==> src/rtl/iob_pcie_tx_ctrl_pkg.sv <==
// Shared types and constants for the PCIe TX sequencer.
// Also provides the word-length to beat-count conversion.
package iob_pcie_tx_ctrl_pkg;

    localparam int DATA_W           = 32;
    localparam int C_PCI_DATA_WIDTH = 64;
    localparam int BUF_DEPTH        = 2;

    typedef enum logic [1:0] {
        ST_IDLE = 2'd0,
        ST_REQ  = 2'd1,
        ST_XFER = 2'd2,
        ST_DONE = 2'd3
    } tx_state_t;

    // Two 32-bit words per beat; an odd trailing word still costs a full beat.
    function automatic logic [DATA_W-1:0] beat_count(input logic [DATA_W-1:0] len);
        return {1'b0, len[DATA_W-1:1]} + {{(DATA_W-1){1'b0}}, len[0]};
    endfunction

endpackage

==> src/rtl/iob_pcie_tx_ctrl_if.sv <==
// FIFO read port plus RIFFA channel TX signals.
// The master side is the sequencer; the slave side is the FIFO/channel environment.
interface iob_pcie_tx_ctrl_if;
    import iob_pcie_tx_ctrl_pkg::*;

    logic                        fifo_empty_i;
    logic [C_PCI_DATA_WIDTH-1:0] fifo_data_i;
    logic                        fifo_ren_o;
    logic                        chnl_tx_o;
    logic                        chnl_tx_last_o;
    logic [DATA_W-1:0]           chnl_tx_len_o;
    logic [DATA_W-2:0]           chnl_tx_off_o;
    logic [C_PCI_DATA_WIDTH-1:0] chnl_tx_data_o;
    logic                        chnl_tx_data_valid_o;
    logic                        chnl_tx_data_ren_i;
    logic                        chnl_tx_ack_i;

    modport master (
        input  fifo_empty_i, fifo_data_i, chnl_tx_data_ren_i, chnl_tx_ack_i,
        output fifo_ren_o, chnl_tx_o, chnl_tx_last_o, chnl_tx_len_o, chnl_tx_off_o,
               chnl_tx_data_o, chnl_tx_data_valid_o
    );

    modport slave (
        output fifo_empty_i, fifo_data_i, chnl_tx_data_ren_i, chnl_tx_ack_i,
        input  fifo_ren_o, chnl_tx_o, chnl_tx_last_o, chnl_tx_len_o, chnl_tx_off_o,
               chnl_tx_data_o, chnl_tx_data_valid_o
    );

endinterface

==> src/rtl/iob_pcie_tx_buf.sv <==
// Two-entry in-order beat buffer fed by a one-cycle-latency FIFO read port.
// Tracks occupancy and whether a read is still in flight.
module iob_pcie_tx_buf
    import iob_pcie_tx_ctrl_pkg::*;
(
    input  logic                        clk,
    input  logic                        rst,
    input  logic                        rd,
    input  logic                        pop,
    input  logic [C_PCI_DATA_WIDTH-1:0] data_in,
    output logic [C_PCI_DATA_WIDTH-1:0] head,
    output logic [1:0]                  count,
    output logic                        in_flight
);

    logic [C_PCI_DATA_WIDTH-1:0] mem [BUF_DEPTH];
    logic                        wr_ptr;
    logic                        rd_ptr;

    // Read data arrives one cycle after rd, so the load is keyed off in_flight.
    always_ff @(posedge clk or posedge rst) begin
        if (rst) begin
            in_flight <= 1'b0;
            wr_ptr    <= 1'b0;
            rd_ptr    <= 1'b0;
            count     <= 2'd0;
            mem[0]    <= '0;
            mem[1]    <= '0;
        end else begin
            in_flight <= rd;
            if (in_flight) begin
                mem[wr_ptr] <= data_in;
                wr_ptr      <= ~wr_ptr;
            end
            if (pop) begin
                rd_ptr <= ~rd_ptr;
            end
            case ({in_flight, pop})
                2'b10:   count <= count + 2'd1;
                2'b01:   count <= count - 2'd1;
                default: count <= count;
            endcase
        end
    end

    assign head = mem[rd_ptr];

endmodule

==> src/rtl/iob_pcie_tx_ctrl.sv <==
// RIFFA TX sequencer: request/ack handshake, FIFO prefetch and beat streaming.
// Raises done_o for one cycle after the final beat is consumed.
module iob_pcie_tx_ctrl
    import iob_pcie_tx_ctrl_pkg::*;
(
    input  logic               clk,
    input  logic               rst,
    input  logic               start_i,
    input  logic [DATA_W-1:0]  len_i,
    input  logic               last_i,
    output logic               busy_o,
    output logic               done_o,
    iob_pcie_tx_ctrl_if.master tx
);

    tx_state_t                   state;
    tx_state_t                   state_nxt;
    logic [DATA_W-1:0]           len_q;
    logic                        last_q;
    logic [DATA_W-1:0]           beat_cnt;
    logic [DATA_W-1:0]           fetch_cnt;
    logic [1:0]                  buf_count;
    logic                        in_flight;
    logic [C_PCI_DATA_WIDTH-1:0] head;
    logic                        accept;
    logic                        valid;
    logic                        pop;
    logic                        ren;
    logic [2:0]                  occ_sum;

    assign accept = (state == ST_IDLE) && start_i && (len_i != '0);
    assign valid  = (state == ST_XFER) && (buf_count != 2'd0);
    assign pop    = valid && tx.chnl_tx_data_ren_i;

    // An entry leaving this cycle frees its slot for a new read, which is what
    // keeps the 2-entry buffer at one beat per cycle across the read latency.
    assign occ_sum = {1'b0, buf_count} - {2'b00, pop} + {2'b00, in_flight};
    assign ren     = ((state == ST_REQ) || (state == ST_XFER)) && !tx.fifo_empty_i
                     && (fetch_cnt != '0) && (occ_sum < 3'd2);

    iob_pcie_tx_buf u_buf (
        .clk       (clk),
        .rst       (rst),
        .rd        (ren),
        .pop       (pop),
        .data_in   (tx.fifo_data_i),
        .head      (head),
        .count     (buf_count),
        .in_flight (in_flight)
    );

    always_ff @(posedge clk or posedge rst) begin
        if (rst) begin
            state     <= ST_IDLE;
            len_q     <= '0;
            last_q    <= 1'b0;
            beat_cnt  <= '0;
            fetch_cnt <= '0;
        end else begin
            state <= state_nxt;
            if (accept) begin
                len_q     <= len_i;
                last_q    <= last_i;
                beat_cnt  <= beat_count(len_i);
                fetch_cnt <= beat_count(len_i);
            end else begin
                if (pop) beat_cnt <= beat_cnt - DATA_W'(1);
                if (ren) fetch_cnt <= fetch_cnt - DATA_W'(1);
            end
        end
    end

    always_comb begin
        state_nxt    = state;
        busy_o       = 1'b1;
        done_o       = 1'b0;
        tx.chnl_tx_o = 1'b0;
        case (state)
            ST_IDLE: begin
                busy_o = 1'b0;
                if (accept) state_nxt = ST_REQ;
            end
            ST_REQ: begin
                tx.chnl_tx_o = 1'b1;
                if (tx.chnl_tx_ack_i) state_nxt = ST_XFER;
            end
            ST_XFER: begin
                tx.chnl_tx_o = 1'b1;
                if (pop && (beat_cnt == DATA_W'(1))) state_nxt = ST_DONE;
            end
            ST_DONE: begin
                done_o    = 1'b1;
                state_nxt = ST_IDLE;
            end
            default: state_nxt = ST_IDLE;
        endcase
    end

    assign tx.fifo_ren_o           = ren;
    assign tx.chnl_tx_last_o       = last_q;
    assign tx.chnl_tx_len_o        = len_q;
    assign tx.chnl_tx_off_o        = '0;
    assign tx.chnl_tx_data_o       = head;
    assign tx.chnl_tx_data_valid_o = valid;

endmodule

==> src/flat_wrapper.sv <==
// flat-port wrapper written by rule: the top's interface ports become plain ports
module iob_pcie_tx_ctrl_flat import iob_pcie_tx_ctrl_pkg::*;
  (clk, rst, start_i, len_i, last_i, busy_o, done_o, tx_fifo_empty_i, tx_fifo_data_i, tx_chnl_tx_data_ren_i, tx_chnl_tx_ack_i, tx_fifo_ren_o, tx_chnl_tx_o, tx_chnl_tx_last_o, tx_chnl_tx_len_o, tx_chnl_tx_off_o, tx_chnl_tx_data_o, tx_chnl_tx_data_valid_o);
  iob_pcie_tx_ctrl_if tx_i ();
  input  logic clk;
  input  logic rst;
  input  logic start_i;
  input  logic [DATA_W-1:0] len_i;
  input  logic last_i;
  output logic busy_o;
  output logic done_o;
  input wire logic [$bits(tx_i.fifo_empty_i)-1:0] tx_fifo_empty_i;
  input wire logic [$bits(tx_i.fifo_data_i)-1:0] tx_fifo_data_i;
  input wire logic [$bits(tx_i.chnl_tx_data_ren_i)-1:0] tx_chnl_tx_data_ren_i;
  input wire logic [$bits(tx_i.chnl_tx_ack_i)-1:0] tx_chnl_tx_ack_i;
  output wire logic [$bits(tx_i.fifo_ren_o)-1:0] tx_fifo_ren_o;
  output wire logic [$bits(tx_i.chnl_tx_o)-1:0] tx_chnl_tx_o;
  output wire logic [$bits(tx_i.chnl_tx_last_o)-1:0] tx_chnl_tx_last_o;
  output wire logic [$bits(tx_i.chnl_tx_len_o)-1:0] tx_chnl_tx_len_o;
  output wire logic [$bits(tx_i.chnl_tx_off_o)-1:0] tx_chnl_tx_off_o;
  output wire logic [$bits(tx_i.chnl_tx_data_o)-1:0] tx_chnl_tx_data_o;
  output wire logic [$bits(tx_i.chnl_tx_data_valid_o)-1:0] tx_chnl_tx_data_valid_o;
  assign tx_i.fifo_empty_i = tx_fifo_empty_i;
  assign tx_i.fifo_data_i = tx_fifo_data_i;
  assign tx_i.chnl_tx_data_ren_i = tx_chnl_tx_data_ren_i;
  assign tx_i.chnl_tx_ack_i = tx_chnl_tx_ack_i;
  assign tx_fifo_ren_o = tx_i.fifo_ren_o;
  assign tx_chnl_tx_o = tx_i.chnl_tx_o;
  assign tx_chnl_tx_last_o = tx_i.chnl_tx_last_o;
  assign tx_chnl_tx_len_o = tx_i.chnl_tx_len_o;
  assign tx_chnl_tx_off_o = tx_i.chnl_tx_off_o;
  assign tx_chnl_tx_data_o = tx_i.chnl_tx_data_o;
  assign tx_chnl_tx_data_valid_o = tx_i.chnl_tx_data_valid_o;
  iob_pcie_tx_ctrl u_core (.clk(clk), .rst(rst), .start_i(start_i), .len_i(len_i), .last_i(last_i), .busy_o(busy_o), .done_o(done_o), .tx(tx_i));
endmodule
==> config.mk <==
export PLATFORM = ihp-sg13g2
export DESIGN_NAME = iob_pcie_tx_ctrl_flat
export DESIGN_NICKNAME = d
export VERILOG_FILES = /design/src/rtl/iob_pcie_tx_ctrl_pkg.sv /design/src/rtl/iob_pcie_tx_ctrl_if.sv /design/src/rtl/iob_pcie_tx_buf.sv /design/src/rtl/iob_pcie_tx_ctrl.sv /design/src/flat_wrapper.sv
export SDC_FILE = /design/constraint.sdc
export NUM_CORES = 1
export LEC_CHECK = 0
export ABC_AREA = 0
export BUFFER_PORTS_ARGS = -buffer_cell sg13g2_buf_2
export CORE_MARGIN = 20
export CORE_UTILIZATION = 50
export CTS_CLUSTER_DIAMETER = 50
export DETAILED_ROUTE_END_ITERATION = 10
export PLACE_DENSITY = 0.75
export SLEW_MARGIN = 20
export SYNTH_ARGS = -nofsm -noshare
export SYNTH_HDL_FRONTEND = slang
export SYNTH_SLANG_ARGS = --single-unit
export TNS_END_PERCENT = 10
==> constraint.sdc <==
create_clock -name clk -period 4.9 [get_ports clk]
set_input_delay 0.49 -clock clk [delete_from_list [all_inputs] [get_ports clk]]
set_output_delay 0.49 -clock clk [all_outputs]
set_load 0.02 [all_outputs]
==> ihp-sg13g2_excerpts/config.mk <==
# Some lines of ihp-sg13g2/config.mk
# A value set with ?= is a default, which the design's own settings replace.
export DONT_USE_CELLS += \
sg13g2_lgcp_1 \
sg13g2_sighold \
sg13g2_slgcp_1 \
sg13g2_dfrbp_2
export IO_PLACER_V ?= Metal2
export IO_PLACER_H ?= Metal3
export MIN_ROUTING_LAYER    ?= Metal2
export MAX_ROUTING_LAYER    ?= Metal5
==> ihp-sg13g2_excerpts/tech.lef <==
# Some lines of ihp-sg13g2/lef/sg13g2_tech.lef
LAYER Metal2
  TYPE ROUTING ;
  DIRECTION VERTICAL ;
  PITCH 0.48 ;
  WIDTH 0.20 ;
END Metal2
LAYER Metal3
  TYPE ROUTING ;
  DIRECTION HORIZONTAL ;
  PITCH 0.42 ;
  WIDTH 0.20 ;
END Metal3
LAYER Metal4
  TYPE ROUTING ;
  DIRECTION VERTICAL ;
  PITCH 0.48 ;
  WIDTH 0.20 ;
END Metal4
LAYER Metal5
  TYPE ROUTING ;
  DIRECTION HORIZONTAL ;
  PITCH 0.42 ;
  WIDTH 0.20 ;
END Metal5
# Some lines of ihp-sg13g2/lef/sg13g2_stdcell.lef
SITE CoreSite
  CLASS CORE ;
  SIZE 0.48 BY 3.78 ;
END CoreSite
==> ihp-sg13g2_excerpts/setRC.tcl <==
# Some lines of ihp-sg13g2/setRC.tcl
# Resistance in kohm and capacitance in pF, per um of wire. Final timing uses extracted values instead.
set_layer_rc -layer Metal2 -resistance 2.53519E-03 -capacitance 1.69121E-04
set_layer_rc -layer Metal3 -resistance 1.54329E-03 -capacitance 1.82832E-04
set_layer_rc -layer Metal4 -resistance 6.31424E-04 -capacitance 1.66454E-04
set_layer_rc -layer Metal5 -resistance 6.84051E-04 -capacitance 8.57431E-05
set_wire_rc -signal -resistance 2.07259E-03 -capacitance 1.73072E-04
set_wire_rc -clock -resistance 2.48603E-03 -capacitance 1.44812E-04
==> ihp-sg13g2_excerpts/cells.lib <==
/* Parts of the Liberty data used for synthesis and timing (excerpt, values as in the source). It
   holds, for a selection of cell families, the type with the most total area after synthesis of the
   first run. It also covers part of the worst setup path after synthesis of the first run. Delay
   tables are given for some arcs of that path, cut to the rows and columns near its slews and
   loads. Where several tables fit an arc's edges, the slowest sets its delay; tables that set no
   delay on this path are left out. Further tables are examples, with their first few index points
   only. Other cells, attributes and tables are omitted. */
/* ihp-sg13g2/lib/sg13g2_stdcell_typ_1p20V_25C.lib */
library (sg13g2_stdcell_typ_1p20V_25C) {
  delay_model : table_lookup;
  capacitive_load_unit (1,pf);
  leakage_power_unit : "1pW";
  time_unit : "1ns";
  voltage_unit : "1V";
  input_threshold_pct_fall : 50;
  input_threshold_pct_rise : 50;
  nom_temperature : 25;
  nom_voltage : 1.2;
  output_threshold_pct_fall : 50;
  output_threshold_pct_rise : 50;
  slew_lower_threshold_pct_fall : 20;
  slew_lower_threshold_pct_rise : 20;
  slew_upper_threshold_pct_fall : 80;
  slew_upper_threshold_pct_rise : 80;
  operating_conditions (sg13g2_stdcell_typ_1p20V_25C) {
    process : 1;
    temperature : 25;
    voltage : 1.2;
  }
  lu_table_template (TIMING_DELAY_7x7ds1) {
    variable_1 : input_net_transition;
    variable_2 : total_output_net_capacitance;
  }
  power_lut_template (passive_POWER_7x1ds1) {
    variable_1 : input_transition_time;
  }
  cell (sg13g2_a221oi_1) {
    area : 14.5152;
    pin (Y) {
      direction : "output";
      function : "!((A1*A2)+(B1*B2)+C1)";
      timing () {
        related_pin : "B1";
        timing_sense : negative_unate;
        timing_type : combinational;
        when : "(A1 * !A2 * B2 * !C1)";
        cell_rise (TIMING_DELAY_7x7ds1) {
          index_1 ("0.0186, 0.0966, 0.174");
          index_2 ("0.001, 0.0234");
          values ( \
            "0.0954356, 0.296232", \
            "0.122105, 0.32595", \
            "0.141586, 0.351917" \
          );
        }
      }
    }
    pin (A1) {
      direction : "input";
      capacitance : 0.00296655;
    }
    pin (A2) {
      direction : "input";
      capacitance : 0.00300247;
    }
    pin (B1) {
      direction : "input";
      capacitance : 0.00292453;
    }
    pin (B2) {
      direction : "input";
      capacitance : 0.00302059;
    }
    pin (C1) {
      direction : "input";
      capacitance : 0.0028559;
    }
  }
  cell (sg13g2_buf_2) {
    area : 9.072;
    pin (X) {
      direction : "output";
      function : "A";
      timing () {
        related_pin : "A";
        timing_sense : positive_unate;
        timing_type : combinational;
        cell_fall (TIMING_DELAY_7x7ds1) {
          index_1 ("0.0186, 0.0966");
          index_2 ("0.001, 0.0468");
          values ( \
            "0.0610477, 0.122568", \
            "0.0973287, 0.160149" \
          );
        }
      }
    }
    pin (A) {
      direction : "input";
      capacitance : 0.00261926;
    }
  }
  cell (sg13g2_dfrbpq_1) {
    area : 48.9888;
    cell_leakage_power : 510.516;
    pin (Q) {
      direction : "output";
      function : "IQ";
    }
    pin (CLK) {
      direction : "input";
      capacitance : 0.00276968;
      internal_power () {
        rise_power (passive_POWER_7x1ds1) {
          index_1 ("0.0186, 0.0966");
          values ( \
            "0.0110468, 0.0106605" \
          );
        }
      }
    }
    pin (D) {
      direction : "input";
      capacitance : 0.00141962;
    }
    pin (RESET_B) {
      direction : "input";
      capacitance : 0.00508666;
    }
    ff (IQ,IQN) {
      clear : "RESET_B'";
      clocked_on : "CLK";
      next_state : "D";
    }
  }
  cell (sg13g2_mux2_1) {
    area : 18.144;
    cell_leakage_power : 246.339;
    pin (X) {
      direction : "output";
      function : "(!S*A0)+(S*A1)";
    }
    pin (A0) {
      direction : "input";
      capacitance : 0.00278055;
    }
    pin (A1) {
      direction : "input";
      capacitance : 0.00288461;
    }
    pin (S) {
      direction : "input";
      capacitance : 0.00505031;
    }
  }
  cell (sg13g2_nand3b_1) {
    area : 12.7008;
    pin (Y) {
      direction : "output";
      function : "!(!A_N*B*C)";
      timing () {
        related_pin : "C";
        timing_sense : negative_unate;
        timing_type : combinational;
        cell_fall (TIMING_DELAY_7x7ds1) {
          index_1 ("0.0186, 0.0966");
          index_2 ("0.001, 0.0234, 0.039");
          values ( \
            "0.0602347, 0.196311, 0.289526", \
            "0.0852217, 0.226951, 0.320666" \
          );
        }
      }
    }
    pin (A_N) {
      direction : "input";
      capacitance : 0.00222256;
    }
    pin (B) {
      direction : "input";
      capacitance : 0.00297309;
    }
    pin (C) {
      direction : "input";
      capacitance : 0.00298984;
    }
  }
  cell (sg13g2_nor2_1) {
    area : 7.2576;
    pin (Y) {
      direction : "output";
      function : "!(A+B)";
      timing () {
        related_pin : "A";
        timing_sense : negative_unate;
        timing_type : combinational;
        cell_rise (TIMING_DELAY_7x7ds1) {
          index_1 ("0.0186, 0.0966, 0.174, 0.3294");
          index_2 ("0.0234, 0.039");
          values ( \
            "0.172917, 0.262696", \
            "0.20404, 0.294121", \
            "0.231196, 0.322426", \
            "0.278964, 0.376611" \
          );
        }
      }
    }
    pin (A) {
      direction : "input";
      capacitance : 0.00304068;
    }
    pin (B) {
      direction : "input";
      capacitance : 0.00291906;
    }
  }
  cell (sg13g2_o21ai_1) {
    area : 9.072;
    pin (Y) {
      direction : "output";
      function : "!((A1+A2)*B1)";
      timing () {
        related_pin : "B1";
        timing_sense : negative_unate;
        timing_type : combinational;
        when : "(!A1 * A2)";
        cell_fall (TIMING_DELAY_7x7ds1) {
          index_1 ("0.0966, 0.174, 0.3294");
          index_2 ("0.001, 0.0234");
          values ( \
            "0.0513187, 0.164905", \
            "0.0623565, 0.198658", \
            "0.0764785, 0.250706" \
          );
        }
      }
    }
    pin (A1) {
      direction : "input";
      capacitance : 0.00337155;
    }
    pin (A2) {
      direction : "input";
      capacitance : 0.0033406;
    }
    pin (B1) {
      direction : "input";
      capacitance : 0.00320963;
    }
  }
  cell (sg13g2_xnor2_1) {
    area : 14.5152;
    cell_leakage_power : 194.767;
    pin (Y) {
      direction : "output";
      function : "!(A^B)";
    }
    pin (A) {
      direction : "input";
      capacitance : 0.00562179;
    }
    pin (B) {
      direction : "input";
      capacitance : 0.00508831;
    }
  }
}
# Use of the excerpt's cells after synthesis of the first run
# synth_cell_usage
cell,count,area_um2
dfrbpq_1,232,11365.4
mux2_1,222,4028.0
xnor2_1,45,653.2
nor2_1,46,333.8
o21ai_1,22,199.6
buf_2,14,127.0
nand3b_1,7,88.9
a221oi_1,3,43.5
types not in the excerpt (24),390,3826.5
total,981,20665.9

# Worst setup path after synthesis of the first run, arc by arc
# OpenSTA, ideal clock, no wires.
# synth_path_start
path_type,in2out
input_arrival_ns,0.4900
# synth_path_arcs
cell,arc,edges,input_slew_ns,fanout,load_cap_pF,arc_delay_ns,t_out_ns
nand3b_1,C to Y,rise to fall,0.0000,1,0.0026,0.0638,0.5538
buf_2,A to X,fall to fall,0.0528,6,0.0206,0.1035,0.6572
a221oi_1,B1 to Y,fall to rise,0.0448,1,0.0033,0.1251,0.7824
o21ai_1,B1 to Y,rise to fall,0.1119,1,0.0022,0.0600,0.8424
buf_1,A to X,fall to fall,0.0430,6,0.0155,0.0990,0.9413
buf_1,A to X,fall to fall,0.0571,10,0.0308,0.1414,1.0828
nor2_1,A to Y,fall to rise,0.1022,3,0.0265,0.2240,1.3068
# synth_path_end
arrival_time_ns,1.3068
t_required_ns,4.4100
path_slack_ns,3.1032

==> flow_summary.json, run 1 <==
{
  "outcome": "finished, final reports clean",
  "power.ir.vdd_worst_mv": 3.63,
  "synth.avg_cell_area_sq_um": 21.1,
  "grt_pass1_wl_mm": 59.5,
  "max_fanout_violation_count": 0,
  "tritoncts.num_buffers": 46,
  "crit_path_frequent_cell": "sg13g2_buf_1",
  "gp_congestion": 0.551,
  "fin_hold_ws_ps": 284,
  "post_cts_hold_buffer_count": 0,
  "quantity_of_i_o_buffers_inserted_on_ports": 204,
  "final_number_of_setup_violating_endpoints": 0,
  "finalWirelength_mm": 39.6,
  "num-nets-final": 1351,
  "layout-drive-gt1-share_pct": 21.6,
  "coreArea_sq_um": 40700,
  "overflow": 0,
  "finalMaxSlewViolations": 0,
  "worst_setup_hold_path_clk_slew_ps": 20,
  "ctsHtreeMaxLevel": 3,
  "hold_startpoint": "u_core.u_buf.wr_ptr$_DFFE_PP0P_",
  "detailed_route_wire_length_per_cell_um": 31.1,
  "fp.dieH_um": 243,
  "yosys.cell_types.count": 32,
  "detailed_place_hpwl_mm": 30.9,
  "regToRegEndpoint": "u_core.fetch_cnt[11]$_DFFE_PP0P_",
  "max-cap-violations": 0,
  "hold_viol": 0,
  "ys_seq_elements": 232,
  "rsz0062_at_grt": "no",
  "dieArea_sq_um": 59200,
  "leakagePower_nw": 1180,
  "pwr_density_cell_nw_per_um2": 350,
  "cp_slowest_cell": "sg13g2_dfrbpq_1",
  "floorplan.initialDensity_pct": 50.8,
  "postLayoutSetupSlackWorst_ps": 2400,
  "synth_warnings": 1,
  "crit_path_end_kind": "output pin",
  "clock_tree_from_tritoncts": "built",
  "std_cell_rows": 53,
  "cts_post_setup_buffers_inserted": 0,
  "clk_latency_ps": 300,
  "first_global_vias": 8490,
  "min_path_type": "reg -> reg",
  "worst_setup_timing_slack_at_the_placement_stage_ps": 2340,
  "clk_path_buf_depth": 3,
  "tightestPinTransition_ps": 526,
  "critPathMaxStageDelay_ps": 240,
  "final_period_minus_worst_setup_slack_ps": 2500,
  "post_drt_via_cell_ratio": 6.10,
  "largest_net_degree_at_the_start_of_global_routing": 9,
  "dr_wl_metal4_um": 446,
  "tap_cells": 0,
  "ant_diodes": 0,
  "hold_path_end": "u_core.u_buf.wr_ptr$_DFFE_PP0P_",
  "timing_worst_setup_path_type": "reg -> out",
  "worstPathCellList": "buf_1, buf_1, buf_1, buf_1, buf_1, mux2_1, buf_2",
  "synthesis.area_sq_um": 20700,
  "required_time_of_the_critical_path_ps": 4410,
  "dr_total_vias": 7758,
  "largest_fanout_on_the_critical_path": 8,
  "top_level_ports": 236,
  "detail_route.iter0.violations": 300,
  "critPathArrivalTime_ps": 2010,
  "cts_repair_resize_count": 0,
  "clock_skew_ps": 6.98,
  "antenna_violations_before_repair": 0,
  "drt.antenna.violating_nets": 0,
  "firstDrtPassIters": 4,
  "cts.sink_count": 232,
  "utilization_pct": 61.3,
  "relSlewSlack_pct": 79.0,
  "track_usage_pct": 8.63,
  "area_growth_syn_to_layout_pct": 20.7,
  "ys_seq_area_share_pct": 55.0,
  "r2r_cells": 7,
  "ys_dominant_reg_cell": "sg13g2_dfrbpq_1",
  "detail_route.drc_violations": 0,
  "final.setup.tns_ps": 0,
  "layout_worst_path_cycle_share_pct": 51.0,
  "regToRegSetupSlack_ps": 2960,
  "metal3WireLength_mm": 18.5,
  "max_freq_ghz": 0.400,
  "reg2reg_from": "u_core.state[1]$_DFFE_PP0P_",
  "postSynthCellCount": 981,
  "floorplan.die.width_um": 243,
  "worst_hold_path.num_cells": 1,
  "cts_root_buf": "sg13g2_buf_8",
  "critical_path.startpoint_type": "register",
  "metal2Wirelength_mm": 20.6
}
## cell usage in the layout (no fill, tap or decap), types with 4 or more instances in the layout
cell and n:
sg13g2_tielo 31, sg13g2_a21o_1 11, sg13g2_xor2_1 29, sg13g2_nor4_1 26, sg13g2_a21oi_1 66, sg13g2_nand2b_1 11
sg13g2_buf_16 42, sg13g2_nor2_1 46, sg13g2_o21ai_1 22, sg13g2_mux2_1 222, sg13g2_and4_1 9, sg13g2_nor2b_1 10
sg13g2_dfrbpq_1 232, sg13g2_buf_2 204, sg13g2_buf_8 19, sg13g2_xnor2_1 45, sg13g2_or2_1 6, sg13g2_nand4_1 17
sg13g2_nand2_1 23, sg13g2_or4_1 10, sg13g2_buf_1 92, sg13g2_nor3_1 22, sg13g2_nand3b_1 7, sg13g2_nor4_2 4
sg13g2_inv_1 17, sg13g2_and2_1 12, sg13g2_nand3_1 20
## power breakdown
group | switching [mW] | total [mW] | internal [mW]
logic | 1.13 | 2.36 | 1.23
clock network | 0.643 | 2.18 | 1.53
registers | 0.369 | 4.20 | 3.83
total | 2.14 | 8.73 | 6.59
## worst max-delay path, delay by kind of cell (launching register included)
family / cells / cell delay [ps]
buf+inv: 6 / 1250
flops: 1 / 240
mux: 1 / 210
## registers in the layout (all words and copies together), names as in the netlist
| register | count |
|---|---|
| u_core.tx.chnl_tx_last_o | 1 |
| u_core.u_buf.count | 2 |
| u_core.beat_cnt | 32 |
| u_core.u_buf.in_flight | 1 |
| u_core.u_buf.wr_ptr | 1 |
| u_core.state | 2 |
| u_core.fetch_cnt | 32 |
| u_core.tx.chnl_tx_len_o | 32 |
| u_core.u_buf.rd_ptr | 1 |
| u_core.u_buf.mem | 128 |
## synthesized netlist by cell type, drive strengths merged, types with 9 or more instances
master    n  area (sq um)
a21o     11           140
a21oi    66           599
and2     12           109
and4      9           131
buf     107           887
dfrbpq  232         11400
inv      12          65.3
mux2    222          4030
nand2    23           167
nand2b   11          99.8
nand3    20           181
nand4    17           185
nor2     46           334
nor2b    10          90.7
nor3     23           216
nor4     30           370
o21ai    22           200
or4      10           145
xnor2    45           653
xor2     29           421
## area by class of cell
type                    count  area, sq um
clock buffers              61         2350
clock inverters            10         70.8
fillers                  1969        15700
inverters                  12         65.3
multi-input cells         629         8340
flip-flops and latches    232        11400
tie cells                  31          225
repair buffers            296         2520
## kinds of logic (layout without fill, tap and decap cells)
group / count (synthesis) / count (layout) / synth area share (%)
buffers and inverters: 119 / 379 / 4.61
AOI/OAI and AO/OA: 104 / 104 / 4.85
xor gates and xnor gates: 74 / 74 / 5.20
DFF: 232 / 232 / 55.0
other: 1 / 31 / 0.0351
muxes: 222 / 222 / 19.5
and+or+nand+nor: 229 / 229 / 10.8
## stage by stage
step / cells / power [mW] / area [sq um]
CTS: 1271 / 8.79 / 24900
global route: 1271 / 9.11 / 24900
floorplan: 1011 / 5.81 / 20900
global placement: 1200 / 6.53 / 22500
finish: 1271 / 8.73 / 24900
detailed placement: 1200 / 6.58 / 22500
## layer usage
| layer | track usage (%) | vias up | share of wire [%] |
|---|---|---|---|
| Metal1 | - | 4147 | - |
| Metal4 | 0.0745 | 0 | 1.1 |
| Metal5 | 0 | - | 0 |
| Metal2 | 20.7 | 3536 | 52 |
| Metal3 | 14.4 | 75 | 47 |
## how the worst max path moves through the flow
stage | start | to | cells past startpoint
floorplan | rst | u_core.beat_cnt[0]$_DFFE_PP0P_ | 1
global placement | len_i[0] | u_core.fetch_cnt[8]$_DFFE_PP0P_ | 11
detailed placement | len_i[0] | u_core.beat_cnt[9]$_DFFE_PP0P_ | 11
CTS | u_core.u_buf.rd_ptr$_DFFE_PP0P_ | tx_chnl_tx_data_o[44] | 7
global route | u_core.u_buf.rd_ptr$_DFFE_PP0P_ | tx_chnl_tx_data_o[50] | 7
finish | u_core.u_buf.rd_ptr$_DFFE_PP0P_ | tx_chnl_tx_data_o[53] | 7
(Power assumes the default switching activity.)
==> run 2: changes to the inputs <==
--- a/config.mk
+++ b/config.mk
@@ -8,10 +8,10 @@
 export ABC_AREA = 0
 export BUFFER_PORTS_ARGS = -buffer_cell sg13g2_buf_2
 export CORE_MARGIN = 20
-export CORE_UTILIZATION = 50
+export CORE_UTILIZATION = 56
 export CTS_CLUSTER_DIAMETER = 50
 export DETAILED_ROUTE_END_ITERATION = 10
-export PLACE_DENSITY = 0.75
+export PLACE_DENSITY = 0.79
 export SLEW_MARGIN = 20
 export SYNTH_ARGS = -nofsm -noshare
 export SYNTH_HDL_FRONTEND = slang
==> constraint.sdc (replaced) <==
create_clock -name clk -period 2.4 [get_ports clk]
set_input_delay 0.24 -clock clk [delete_from_list [all_inputs] [get_ports clk]]
set_output_delay 0.24 -clock clk [all_outputs]
set_load 0.02 [all_outputs]
==> flow_summary.json, run 2 (same netlist as run 1, synthesis figures left out) <==
{
  "dieArea_sq_um": 53900,
  "required_time_of_the_critical_path_ps": 2160,
  "r2r_cells": 8,
  "critPathBufInv": 1,
  "tap_cells": 0,
  "area_growth_syn_to_layout_pct": 20.2,
  "cts.sink_count": 232,
  "nFillCells": 1548,
  "max_freq_ghz": 0.531,
  "critPathArrivalTime_ps": 1640,
  "worst_setup_hold_path_clk_slew_ps": 20,
  "worst_setup_timing_slack_at_the_placement_stage_ps": 593,
  "leakagePower_nw": 916,
  "pwr_density_cell_nw_per_um2": 706,
  "gp_congestion": 0.582,
  "regToRegEndpoint": "u_core.fetch_cnt[28]$_DFFE_PP0P_",
  "coreArea_sq_um": 36200,
  "power.ir.vdd_worst_mv": 6.64,
  "firstDrtPassIters": 4,
  "tightestPinTransition_ps": 404,
  "track_usage_pct": 9.60,
  "drt.antenna.violating_nets": 0,
  "worstPathCellList": "nor4_1, and4_1, and4_1, nor2_1, buf_2",
  "floorplan.die.width_um": 232,
  "finalMaxSlewViolations": 0,
  "regToRegSetupSlack_ps": 570,
  "post_cts_hold_buffer_count": 0,
  "rsz0062_at_grt": "no",
  "largest_net_degree_at_the_start_of_global_routing": 9,
  "outcome": "finished, final reports clean",
  "relSlewSlack_pct": 83.9,
  "critical_path.startpoint_type": "register",
  "critPathMaxStageDelay_ps": 360,
  "cts_post_setup_buffers_inserted": 0,
  "layout_worst_path_cycle_share_pct": 78.5,
  "cts_root_buf": "sg13g2_buf_8",
  "worst_path_dominant_cell_family": "simple AND/OR/NAND/NOR gates",
  "floorplan.initialDensity_pct": 57.1,
  "timing_worst_setup_path_type": "reg -> out",
  "post_drt_via_cell_ratio": 6.26,
  "grt_pass1_wl_mm": 61.4,
  "crit_path_frequent_cell": "sg13g2_and4_1",
  "std_cell_rows": 50,
  "layout_commonest_cell": "sg13g2_dfrbpq_1",
  "clk_path_buf_depth": 3,
  "hold_viol": 0,
  "detailed_place_hpwl_mm": 31.1,
  "hold_startpoint": "tx_chnl_tx_ack_i",
  "ctsHtreeMaxLevel": 3,
  "reg2reg_from": "u_core.fetch_cnt[0]$_DFFE_PP0P_",
  "layout-drive-gt1-share_pct": 21.6,
  "dr_total_vias": 8004,
  "top_level_ports": 236,
  "detail_route.drc_violations": 0,
  "largest_fanout_on_the_critical_path": 5,
  "largest_reg_flops": 128,
  "max-cap-violations": 0,
  "cp_slowest_cell": "sg13g2_nor4_1",
  "fp.dieH_um": 232,
  "overflow": 0,
  "final_period_minus_worst_setup_slack_ps": 1880,
  "tritoncts.num_buffers": 42,
  "num-nets-final": 1361,
  "postLayoutSetupSlackWorst_ps": 515,
  "antenna_violations_before_repair": 0,
  "detail_route.iter0.violations": 377,
  "quantity_of_i_o_buffers_inserted_on_ports": 204,
  "first_global_vias": 8674,
  "worst_hold_path.num_cells": 3,
  "ant_diodes": 0,
  "final.setup.tns_ps": 0,
  "detailed_route_wire_length_per_cell_um": 31.3,
  "cts_repair_resize_count": 0,
  "clock_tree_from_tritoncts": "built",
  "hold_path_end": "u_core.state[1]$_DFFE_PP0P_",
  "final_number_of_setup_violating_endpoints": 0,
  "max_fanout_violation_count": 0,
  "commonest_non_fill_non_tap_cells_in_the_layout": "sg13g2_dfrbpq_1, sg13g2_mux2_1, sg13g2_buf_2",
  "clk_latency_ps": 310,
  "min_path_type": "in -> reg",
  "clock_skew_ps": 15.1,
  "largest-register": "u_core.u_buf.mem",
  "finalWirelength_mm": 40.0,
  "crit_path_end_kind": "output pin"
}
==> run 2: cell types whose count changed in the layout (fill, tap and decap cells not counted), sizes merged <==
cell,delta
inv,+1
buf,+6
==> run 2: how the worst max path moves through the flow <==
stage | start | endpoint | cells past startpoint | slack (ps)
floorplan | rst | u_core.beat_cnt[0]$_DFFE_PP0P_ | 1 | 930
global placement | tx_chnl_tx_data_ren_i | u_core.fetch_cnt[11]$_DFFE_PP0P_ | 8 | 600
detailed placement | tx_chnl_tx_data_ren_i | u_core.fetch_cnt[10]$_DFFE_PP0P_ | 9 | 590
CTS | u_core.fetch_cnt[16]$_DFFE_PP0P_ | tx_fifo_ren_o | 5 | 530
global route | u_core.fetch_cnt[0]$_DFFE_PP0P_ | u_core.fetch_cnt[28]$_DFFE_PP0P_ | 8 | 400
finish | u_core.fetch_cnt[16]$_DFFE_PP0P_ | tx_fifo_ren_o | 5 | 520
==> run 2: worst min-delay path: stages <==
cell and delay (ps):
sg13g2_buf_2 60, sg13g2_inv_1 30, sg13g2_o21ai_1 60
==> run 2: through the flow <==
| stage | cells | power, mW | util [%] | hold WS (ps) | area [sq um] |
|---|---|---|---|---|---|
| floorplan | 1011 | 11.8 | - | 254 | 20900 |
| global placement | 1214 | 13.3 | 62.6 | 274 | 22700 |
| detailed placement | 1214 | 13.5 | 62.6 | 279 | 22700 |
| CTS | 1278 | 17.6 | 68.6 | 110 | 24800 |
| global route | 1278 | 18.2 | 68.6 | 103 | 24800 |
| finish | 1278 | 17.5 | 68.6 | 132 | 24800 |
==> run 2: layout make-up <==
type | count | area (sq um) | area share [%]
Sequential cell | 232 | 11400 | 45.8
Multi-Input combinational cell | 629 | 8340 | 33.6
Timing Repair Buffer | 310 | 2650 | 10.7
Clock buffer | 53 | 2120 | 8.54
Tie cell | 31 | 225 | 0.906
Inverter | 12 | 70.8 | 0.285
Clock inverter | 11 | 68.9 | 0.278
==> run 2: report_power, final <==
group,switching (mW),internal [mW]
clock network,1.25,2.82
registers,0.767,7.82
logic,2.33,2.53
==> run 2: metal layers <==
metal | global-route usage (%) | wire [um]
Metal5 | 0 | 0
Metal4 | 0 | 510
Metal3 | 15.9 | 18500
Metal2 | 23.2 | 21000
==> run 3: changes to the inputs <==
--- a/config.mk
+++ b/config.mk
@@ -5,7 +5,7 @@
 export SDC_FILE = /design/constraint.sdc
 export NUM_CORES = 1
 export LEC_CHECK = 0
-export ABC_AREA = 0
+export ABC_AREA = 1
 export BUFFER_PORTS_ARGS = -buffer_cell sg13g2_buf_2
 export CORE_MARGIN = 20
 export CORE_UTILIZATION = 56
==> constraint.sdc (replaced) <==
create_clock -name clk -period 1.95 [get_ports clk]
set_input_delay 0.195 -clock clk [delete_from_list [all_inputs] [get_ports clk]]
set_output_delay 0.195 -clock clk [all_outputs]
set_load 0.02 [all_outputs]
==> flow_summary.json, run 3 <==
{
  "firstDrtPassIters": 5,
  "synth_comb_area_leader": "simple AND/OR/NAND/NOR gates",
  "std_cell_rows": 51,
  "detail_route.iter0.violations": 799,
  "drt.antenna.violating_nets": 0,
  "fp.dieH_um": 236,
  "worstSetupEndpoint": "tx_fifo_ren_o",
  "first_global_vias": 11438,
  "post_drt_via_cell_ratio": 6.02,
  "antenna_violations_before_repair": 0,
  "synth.avg_cell_area_sq_um": 15.6,
  "final_period_minus_worst_setup_slack_ps": 2700,
  "area_growth_syn_to_layout_pct": 29.8,
  "total_power_mw": 23.4,
  "ys_seq_elements": 232,
  "layout-drive-gt1-share_pct": 20.2,
  "required_time_of_the_critical_path_ps": 1750,
  "largest_net_degree_at_the_start_of_global_routing": 9,
  "floorplan.die.width_um": 236,
  "dr_total_vias": 11531,
  "regToRegEndpoint": "u_core.fetch_cnt[3]$_DFFE_PP0P_",
  "most_common_cell_in_the_netlist": "sg13g2_nand2_1",
  "detailed_route_wire_length_per_cell_um": 27.0,
  "synthesis.area_sq_um": 21600,
  "cell_accounting_for_the_most_synthesized_area": "sg13g2_dfrbpq_1",
  "placed_cells": 1785,
  "synthDominantCellAreaShare_pct": 52.6,
  "stdcell_count": 1917,
  "timing_worst_setup_path_type": "reg -> out",
  "top_level_ports": 236,
  "critical_path.startpoint_type": "register",
  "yosys.area_share.simple_pct": 19.2,
  "layout_worst_path_cycle_share_pct": 139,
  "largest_reg_flops": 128,
  "finalMaxSlewViolations": 0,
  "synth_top_cells_by_area": "sg13g2_dfrbpq_1, sg13g2_nand2_1, sg13g2_o21ai_1",
  "dieArea_sq_um": 55900,
  "track_usage_pct": 12.0,
  "ys_dominant_reg_cell": "sg13g2_dfrbpq_1",
  "power.ir.vdd_worst_mv": 24.7,
  "tightestPinTransition_ps": 375,
  "coreArea_sq_um": 37800,
  "clk_path_buf_depth": 3,
  "r2r_cells": 22,
  "clock_tree_from_tritoncts": "built",
  "overflow": 0,
  "largest-register": "u_core.u_buf.mem",
  "relSlewSlack_pct": 85.1,
  "finalWirelength_mm": 51.8,
  "quantity_of_i_o_buffers_inserted_on_ports": 204,
  "yosys.cell_types.count": 27,
  "critPathArrivalTime_ps": 2510,
  "max_freq_ghz": 0.370,
  "postLayoutSetupSlackWorst_ps": -754,
  "max-cap-violations": 0,
  "tritoncts.num_buffers": 44,
  "grt_pass1_wl_mm": 79.0,
  "cts.sink_count": 232,
  "ant_diodes": 0,
  "cts_root_buf": "sg13g2_buf_8",
  "floorplan.initialDensity_pct": 57.2,
  "commonest_non_fill_non_tap_cells_in_the_layout": "sg13g2_buf_1, sg13g2_nand2_1, sg13g2_dfrbpq_1",
  "layout_commonest_cell": "sg13g2_buf_1",
  "ctsHtreeMaxLevel": 3,
  "largest_fanout_on_the_critical_path": 3,
  "max_fanout_violation_count": 0,
  "hold_viol": 0,
  "outcome": "complete, but fails checks",
  "synth-compound-area-share_pct": 11.9,
  "crit_path_end_kind": "output pin",
  "synth.area.mux_share_pct": 5.54,
  "final_number_of_setup_violating_endpoints": 44,
  "num-nets-final": 1997,
  "detail_route.drc_violations": 0,
  "leakagePower_nw": 839,
  "worst_setup_hold_path_clk_slew_ps": 30,
  "ys_seq_area_share_pct": 52.6,
  "synthTopCellsByCount": "sg13g2_nand2_1, sg13g2_dfrbpq_1, sg13g2_o21ai_1, sg13g2_inv_1, sg13g2_buf_1",
  "clk_latency_ps": 300,
  "detailed_place_hpwl_mm": 38.1,
  "setup.worst_path.start": "u_core.fetch_cnt[2]$_DFFE_PP0P_",
  "tap_cells": 0,
  "synth_warnings": 1,
  "xor_and_xnor_area_share_after_synthesis_pct": 2.35,
  "postSynthCellCount": 1389,
  "min_path_type": "in -> reg",
  "worst_setup_timing_slack_at_the_placement_stage_ps": -415,
  "clock_skew_ps": 8.06,
  "reg2reg_from": "u_core.fetch_cnt[2]$_DFFE_PP0P_",
  "gp_congestion": 0.479,
  "rsz0062_at_grt": "yes",
  "regToRegSetupSlack_ps": -720,
  "failed_checks": "setup timing",
  "pwr_density_cell_nw_per_um2": 835
}
## run 3: final cells by class
cell class	instances	area, sq um
Multi-Input combinational cell	875	8520
Tie cell	31	225
Fill cell	1588	9710
Timing Repair Buffer	534	4650
Clock buffer	56	2210
Clock inverter	13	85.3
Inverter	176	976
Sequential cell	232	11400
## run 3: what timing repair did
action,CTS,global route
setup buffers,72,12
gates resized for setup,24,12
hold buffers,0,0
pin swaps,8,11
setup endpoints to repair,44,44
## run 3: how the worst min path moves through the flow
| stage | from | depth (start not counted) | endpoint |
|---|---|---|---|
| 2_1_floorplan | u_core.u_buf.count[0]$_DFFE_PP0P_ | 1 | u_core.u_buf.count[0]$_DFFE_PP0P_ |
| 3_3_place_gp | u_core.u_buf.count[0]$_DFFE_PP0P_ | 1 | u_core.u_buf.count[0]$_DFFE_PP0P_ |
| 3_5_place_dp | u_core.u_buf.wr_ptr$_DFFE_PP0P_ | 1 | u_core.u_buf.wr_ptr$_DFFE_PP0P_ |
| 4_1_cts | tx_fifo_data_i[45] | 3 | u_core.u_buf.mem[109]$_DFFE_PP0P_ |
| 5_1_grt | tx_fifo_data_i[50] | 3 | u_core.u_buf.mem[114]$_DFFE_PP0P_ |
| 6_report | tx_fifo_data_i[4] | 3 | u_core.u_buf.mem[68]$_DFFE_PP0P_ |
## run 3: cells by family (layout without fill, tap and decap cells)
| group | after synthesis | after routing |
|---|---|---|
| xor gates and xnor gates | 35 | 35 |
| other | 1 | 31 |
| AOI/OAI and AO/OA | 278 | 278 |
| buffers and inverters | 281 | 779 |
| muxes | 66 | 66 |
| DFF | 232 | 232 |
| and+or+nand+nor | 496 | 496 |
## run 3: worst max-delay path: stages (launching register included)
cell             delay (ps)
sg13g2_dfrbpq_2         190
sg13g2_nor3_2           110
sg13g2_buf_1            110
sg13g2_nand2b_2          60
sg13g2_nor2_2            70
sg13g2_nand2_2           70
sg13g2_nor2_2            80
sg13g2_nand4_1          150
sg13g2_nor3_2           130
sg13g2_nand4_1          160
sg13g2_nor3_2           140
sg13g2_nand4_1          200
sg13g2_nor3_2           140
sg13g2_nand4_1          140
sg13g2_buf_1            110
sg13g2_nor2_2            80
sg13g2_nand2_2           60
sg13g2_nand2_2           50
sg13g2_buf_8             90
sg13g2_inv_8             20
sg13g2_buf_16            70
## run 3: routing by layer
layer	up-vias	track usage, %	routed length, um
Metal1	5723	-	-
Metal3	490	17.3	21000
Metal2	5312	31.0	27200
Metal4	6	1.17	3540
Metal5	-	0	16
## run 3: per-stage QoR
stage	cell area, sq um	TNS, ps	hold WS [ps]	util [%]
after global placement	25100	-12080	271	66.6
after detailed placement	25100	-14610	276	66.6
final	28000	-22700	83.5	74.3
after floorplan	21800	-24340	260	-
after global routing	28000	-29930	62.6	74.3
after CTS	28000	-11600	67.4	74.3
## run 3: power breakdown
group	total [mW]	switching, mW	internal, mW
sequential	10.4	0.845	9.58
combinational	7.73	4.37	3.36
clock	5.25	1.62	3.63
total	23.4	6.84	16.6
